`config.mk`:
```
export PLATFORM = asap7
export DESIGN_NAME = mips_alu
export DESIGN_NICKNAME = d
export VERILOG_FILES = /design/src/rtl/mips_alu.sv
export SDC_FILE = /design/constraint.sdc
export NUM_CORES = 2
export LEC_CHECK = 0
export BUFFER_PORTS_ARGS = -buffer_cell BUFx2_ASAP7_75t_R
export CELL_PAD_IN_SITES_DETAIL_PLACEMENT = 1
export CELL_PAD_IN_SITES_GLOBAL_PLACEMENT = 1
export CORE_MARGIN = 1.5
export CORE_UTILIZATION = 45
export CORNER = TC
export CTS_BUF_LIST = BUFx16f_ASAP7_75t_R
export CTS_CLUSTER_SIZE = 16
export DETAILED_ROUTE_END_ITERATION = 6
export PLACE_DENSITY = 0.91
export RECOVER_POWER = 100
export SLEW_MARGIN = 15
export SYNTH_ARGS = -nofsm -noshare
export SYNTH_HDL_FRONTEND = slang
export SYNTH_SLANG_ARGS = --single-unit
```
`constraint.sdc`:
```
# times in ps, capacitances in fF
create_clock -name clk -period 1520 [get_ports clk]
set_input_delay 228 -clock clk [delete_from_list [all_inputs] [get_ports clk]]
set_output_delay 228 -clock clk [all_outputs]
set_load 10 [all_outputs]
```
`src/rtl/mips_alu.sv`:
```
// mips_alu: 32-bit integer ALU for the single-cycle MIPS datapath.
//
// Purpose:
//   Executes shift, multiply, divide, add/sub, logic and set-less-than ops
//   selected by a 4-bit op code. r1/r2/eq/leq are purely combinational.
//   A clocked HI/LO pair captures multiply/divide results when hilo_en is set.
//
// Configuration macro:
//   MIPS_ALU_DIV_EN - when defined, aluop 4 performs a signed divide.
//                     When undefined, the divider is not built and aluop 4
//                     behaves like an unused code (r1 = r2 = 0, no HI/LO update).
//
// Ports:
//   clk      in   1   system clock, HI/LO update on rising edge
//   rst      in   1   synchronous active-high reset (clears HI/LO)
//   x        in  32   operand A (shift source for shift ops)
//   y        in  32   operand B (shift amount in y[4:0] for shift ops)
//   aluop    in   4   operation select
//   hilo_en  in   1   allow HI/LO capture on mul/div ops
//   r1       out 32   primary result (mul low word, div quotient)
//   r2       out 32   secondary result (mul high word, div remainder, else 0)
//   eq       out  1   x == y
//   leq      out  1   signed x <= y
//   hi       out 32   HI register
//   lo       out 32   LO register
module mips_alu (
    input  logic        clk,
    input  logic        rst,
    input  logic [31:0] x,
    input  logic [31:0] y,
    input  logic [3:0]  aluop,
    input  logic        hilo_en,
    output logic [31:0] r1,
    output logic [31:0] r2,
    output logic        eq,
    output logic        leq,
    output logic [31:0] hi,
    output logic [31:0] lo
);

    localparam logic [3:0] OP_SLL  = 4'd0;
    localparam logic [3:0] OP_SRA  = 4'd1;
    localparam logic [3:0] OP_SRL  = 4'd2;
    localparam logic [3:0] OP_MUL  = 4'd3;
    localparam logic [3:0] OP_DIV  = 4'd4;
    localparam logic [3:0] OP_ADD  = 4'd5;
    localparam logic [3:0] OP_SUB  = 4'd6;
    localparam logic [3:0] OP_AND  = 4'd7;
    localparam logic [3:0] OP_OR   = 4'd8;
    localparam logic [3:0] OP_XOR  = 4'd9;
    localparam logic [3:0] OP_NOR  = 4'd10;
    localparam logic [3:0] OP_SLT  = 4'd11;
    localparam logic [3:0] OP_SLTU = 4'd12;

    logic signed [31:0] x_s;
    logic signed [31:0] y_s;
    logic signed [63:0] x_w;
    logic signed [63:0] y_w;
    logic signed [63:0] prod;

    logic [31:0] hi_d, hi_q;
    logic [31:0] lo_d, lo_q;
    logic        capture;

    assign x_s  = x;
    assign y_s  = y;
    // Sign-extend to 64 bits so the product keeps its full signed high word.
    assign x_w  = 64'(x_s);
    assign y_w  = 64'(y_s);
    assign prod = x_w * y_w;

`ifdef MIPS_ALU_DIV_EN
    // Returns {remainder, quotient}. The two corner cases are pinned
    // explicitly so the result never depends on simulator/synth behaviour
    // for divide-by-zero or the single signed overflow case.
    function automatic logic [63:0] sdiv(input logic signed [31:0] a,
                                         input logic signed [31:0] b);
        logic signed [31:0] q;
        logic signed [31:0] r;
        if (b == 32'sd0) begin
            q = -32'sd1;
            r = a;
        end else if (a == 32'sh8000_0000 && b == -32'sd1) begin
            q = 32'sh8000_0000;
            r = 32'sd0;
        end else begin
            q = a / b;   // truncates toward zero
            r = a % b;   // sign follows the dividend
        end
        return {r, q};
    endfunction

    logic [63:0] div_res;
    assign div_res = sdiv(x_s, y_s);
`endif

    always_comb begin
        r1 = 32'd0;
        r2 = 32'd0;
        case (aluop)
            OP_SLL:  r1 = x << y[4:0];
            OP_SRA:  r1 = x_s >>> y[4:0];
            OP_SRL:  r1 = x >> y[4:0];
            OP_MUL: begin
                r1 = prod[31:0];
                r2 = prod[63:32];
            end
`ifdef MIPS_ALU_DIV_EN
            OP_DIV: begin
                r1 = div_res[31:0];
                r2 = div_res[63:32];
            end
`endif
            OP_ADD:  r1 = x + y;
            OP_SUB:  r1 = x - y;
            OP_AND:  r1 = x & y;
            OP_OR:   r1 = x | y;
            OP_XOR:  r1 = x ^ y;
            OP_NOR:  r1 = ~(x | y);
            OP_SLT:  r1 = {31'd0, (x_s < y_s)};
            OP_SLTU: r1 = {31'd0, (x < y)};
            default: begin
                r1 = 32'd0;
                r2 = 32'd0;
            end
        endcase
    end

    assign eq  = (x == y);
    assign leq = (x_s <= y_s);

`ifdef MIPS_ALU_DIV_EN
    assign capture = hilo_en && ((aluop == OP_MUL) || (aluop == OP_DIV));
`else
    assign capture = hilo_en && (aluop == OP_MUL);
`endif

    always_comb begin
        hi_d = hi_q;
        lo_d = lo_q;
        if (capture) begin
            hi_d = r2;
            lo_d = r1;
        end
    end

    // HI/LO register stage; reset wins over capture.
    always_ff @(posedge clk) begin
        if (rst) begin
            hi_q <= 32'd0;
            lo_q <= 32'd0;
        end else begin
            hi_q <= hi_d;
            lo_q <= lo_d;
        end
    end

    assign hi = hi_q;
    assign lo = lo_q;

endmodule

```
======== After elaboration in Yosys (flattened, before gate mapping) ========
Cells that the tools add are included.
storage, ports and cells
  bits in registers ....................... 64
operators by class
  magnitude comparators ................... 3
  shift operators ......................... 3
  $mul .................................... 1
  equal/unequal tests ..................... 12
  $add $sub $neg .......................... 2
  reduce and logical (&&, ||, !) cells .... 2
  bitwise gates (word level) .............. 4
  multiplexer cells ....................... 2
operators by type and width
  kind                                                              number
  32-bit one-hot mux with 12 select lines                           1
  32-bit < comparator                                               2
  32-bit by 32-bit multiplier with 64-bit output                    1
  32-bit adder                                                      1
  32-bit AND                                                        1
  32-bit == test                                                    1
  32-bit less-or-equal comparator                                   1
  32-bit two-way mux                                                1
  32-bit inverter                                                   1
  32-bit OR                                                         1
  32-bit by 5-bit left shift with 32-bit output                     1
  32-bit by 5-bit right shift with 32-bit output                    1
  32-bit by 5-bit >>> shifter with 32-bit output                    1
  32-bit subtractor                                                 1
  32-bit XOR                                                        1
  4-bit == test (second input constant)                             5
  4-bit by 3-bit == test with 1-bit output (second input constant)  3
  4-bit by 2-bit == test with 1-bit output (second input constant)  2
  4-bit by 1-bit == test with 1-bit output (second input constant)  1
  4-bit zero test                                                   1
  1-bit logical AND                                                 1

======== Depth between registers and ports, before layout ========
  depth in word-level cells ............... 3
  gate-level depth with buffers ........... 37
  mapped depth without buffers ............ 30

======== Least setup slack after synthesis ========
OpenSTA, ideal clock, no wires.
  kind .................................... input to output
  from .................................... input port x[31]
  to ...................................... output port r2[30]
  stages .................................. 30
  path slack .............................. -115.8 ps
  path buffers ............................ 7
  arrival time ............................ 1407.8 ps
  path through ............................ BUFx2 > BUFx2 > BUFx2 > BUFx2 > BUFx2 > BUFx2 > NAND2x1 > FAx1 > BUFx2 > NOR2x1 > AOI21x1 > XNOR2x2 > INVx1 > FAx1 > INVx1 > FAx1 > INVx1 > FAx1 > INVx1 > FAx1 > OR2x2 > MAJx2 > MAJx2 > MAJx2 > OA21x2 > MAJx2 > OA21x2 > OA31x2 > XOR2x2 > AND2x2
between the ends
  cells in the longest elaborated chain, start to end .. 2
RTL lines
  item                                            line  text
  start, declared                                 29    input logic [31:0] x,
  32-bit by 32-bit multiplier with 64-bit output  70    assign prod = x_w * y_w;
  32-bit two-way mux                              100   case (aluop)
  end, declared                                   34    output logic [31:0] r2,
Every way passes these cells.

======== Worst setup path in the final report ========
  from .................................... input port y[2]
  to ...................................... output port r2[17]
between the ends
  cells in the longest elaborated chain, start to end .. 2
RTL lines
  item                                            line  text
  start, declared                                 30    input logic [31:0] y,
  32-bit by 32-bit multiplier with 64-bit output  70
  32-bit two-way mux                              100
Every way passes these cells.

==> reports/qor.txt <==
worst-margin pin slew: 279.1 ps
RR Startpoint: lo[15]$_SDFFE_PP0P_
multi-input logic area: 562.8 sq um
Routed WL: 30910 um
R2R Path End: lo[15]$_SDFFE_PP0P_
clock sinks: 64
largest net degree at the start of global routing: 99
synthesized cell area: 696.3 sq um
Setup Skew: 0 ps
fin crit period: 1659 ps
Setup WS post-layout: -138.6 ps
# rows: 145
number of distinct library cells after synthesis: 47
Mapped Cells: 6865
dpl hpwl: 21630 um
flops & latches, synth: 64
Post-route DRC: 0
Post-DRT Antenna Nets: 0
first-pass GRT wire length: 38540 um
worst hold path stage count: 2
Starting Density: 45.24%
CP Capture Type: output pin
register area: 18.66 sq um
Setup CP Type: input port to output pin
crit share post-route: 109.1%
reg-to-reg slack, setup: 1386 ps
Async S/R FF share, synth: 0%
clock root buffer: BUFx16f
Critical Path Source Type: input port
max-cap violations: 0
wire length on M2: 6756 um
Die ar.: 0.001792 sq mm
top_reg_cell synth: DFFHQNx1
num ports: 201
vias: 64941
Critical Path AT: 1431 ps
Req. time, crit path: 1292 ps
Yosys warnings: 1
DR WL M4: 5941 um
drt wl/cell: 4.131 um
max_slew headroom: 12.79%
number of global-route vias before repair: 59327
net count after synthesis: 7951
RSZ-0062 raised after global routing: yes
CP dominant cell by count: FAx1
Clock transition at path regs: 10 ps
Port Buffers: 200
Final Cell Area: 752.1 sq um
Clock Latency Late Sink: 48 ps
GRT Residual Overflow: 0
gp weighted congestion: 0.7044
crit-path max FO: 12
die width: 42.34 um
CTS tree: done
H-tree level count: 3
Hold EP: lo[20]$_SDFFE_PP0P_
DRT iter0 DRCs: 1902
final setup fails: 44
Final Max Tran Viols: 0
Die Span Y: 42.34 um
Area Overhead vs Synth: 8.014%
Core Region: 0.001539 sq mm
Max Buffers Root-to-Sink: 2
Hold Fails Final Rpt: 0
commonest non-fill, non-tap cell in the layout: INVx1
outcome: finished, violations left
slowest stage cell, crit path: FAx1
sequential area share after synthesis: 2.680%
Fmax: 602.9 MHz
syn avg cell area: 0.1014 sq um
Area after DPL: 718.5 sq um
max incr delay on CP: 68 ps
M3 Wirelength: 14790 um
drt via density: 8.680
hold wc startpoint: lo[20]$_SDFFE_PP0P_
proportion of layout cells with a drive suffix above 1: 39.65%
min-delay worst type: register to register
Layout fillers: 11027
reg2reg path depth: 3
total track usage: 17.79%
CTS buffer count: 9
most frequent cells in the layout: 2006 x INVx1, 1052 x AND2x2, 1015 x FAx1
DR pass1 iterations: 5
antenna cells: 0
Nets: 8200
violated checks: setup timing
## timing repair
item / CTS / global route
setup endpoints to repair: 33 / 44
cloned: 0 / 13
endpoints found under the hold margin: 0 / 0
setup buffers: 50 / 129
gates resized for setup: 47 / 262
hold buffers: 0 / 0
pin swaps: 82 / 196
## logic make-up after synthesis
| group | after synthesis | share of synthesized area [%] |
|---|---|---|
| buf+inv | 2420 | 16.92 |
| simple gates | 1914 | 24.21 |
| fa+ha+maj | 1181 | 32.88 |
| compound gates | 869 | 13.67 |
| xor+xnor | 417 | 9.628 |
| flops | 64 | 2.680 |
## worst max path at each step
stage           from  endpoint  slack (ps)  cells after the start
2_1_floorplan   y[2]    r2[31]        0.08                     35
3_3_place_gp    y[7]    r2[31]         -38                     28
3_5_place_dp    y[7]    r2[31]         -71                     27
4_1_cts        y[15]    r2[17]          -7                     34
5_1_grt         y[2]    r2[29]        -143                     35
6_report        y[2]    r2[17]        -139                     35
## metal layers
layer	track usage, %	share of wire (%)	vias to the layer above
M1	-	-	18401
M2	32.53	22	35561
M3	36.66	48	8608
M4	10.05	19	2146
M5	7.852	9.6	187
M6	0.1131	1.0	38
M7	0.1321	0.47	-
## layout make-up
class                           count  area share (%)
Clock buffer                        9          0.3839
Timing Repair Buffer              639           9.050
Sequential cell                    64           2.481
Multi-Input combinational cell   4381           74.83
Inverter                         2019           11.78
Clock inverter                      7         0.06398
Tap cell                          363           1.407
## sequential cells by signal, summed over array words and instances (netlist names)
signal	count
hi	32
lo	32
## stage by stage
stage	utilization (%)	worst slack (ps)	std cells	hold WS (ps)	TNS (ps)
after global routing	48.87	-143.1	7482	74.06	-2793
after CTS	47.29	-6.686	7339	68.58	-18.54
after detailed placement	46.69	-70.79	7273	68.25	-1126
after global placement	46.67	-37.54	7271	66.97	-220.3
final	48.87	-138.6	7482	67.87	-2680
after floorplan	-	0.07805	6865	66.25	0
## critical path, delay by kind of cell
kind	cells	cell delay (ps)
adders and majority gates	8	467
xor gates and xnor gates	2	69
AOI/OAI and AO/OA	8	231
and+or+nand+nor	5	107
buffers and inverters	12	303
## synth_stat cells, drive strengths merged, types with 30 or more instances
library cell,number,area [sq um]
BUF,401,29.50
AO21,283,24.77
NAND2,319,27.96
NOR2,156,13.65
DFFHQN,64,18.66
OR2,107,9.360
AOI21,30,3.499
AO221,52,7.582
OR3,90,7.888
AND3,102,8.923
XOR2,147,23.59
OA21,207,21.13
OA211,112,13.06
INV,2019,88.31
MAJ,166,21.78
XNOR2,270,43.45
AND2,1093,95.73
OAI21,60,6.998
AO32,47,5.482
FA,1015,207.2
Power is not shown: default switching activity piles up to over one toggle a cycle in this logic, so the estimate is an artifact.
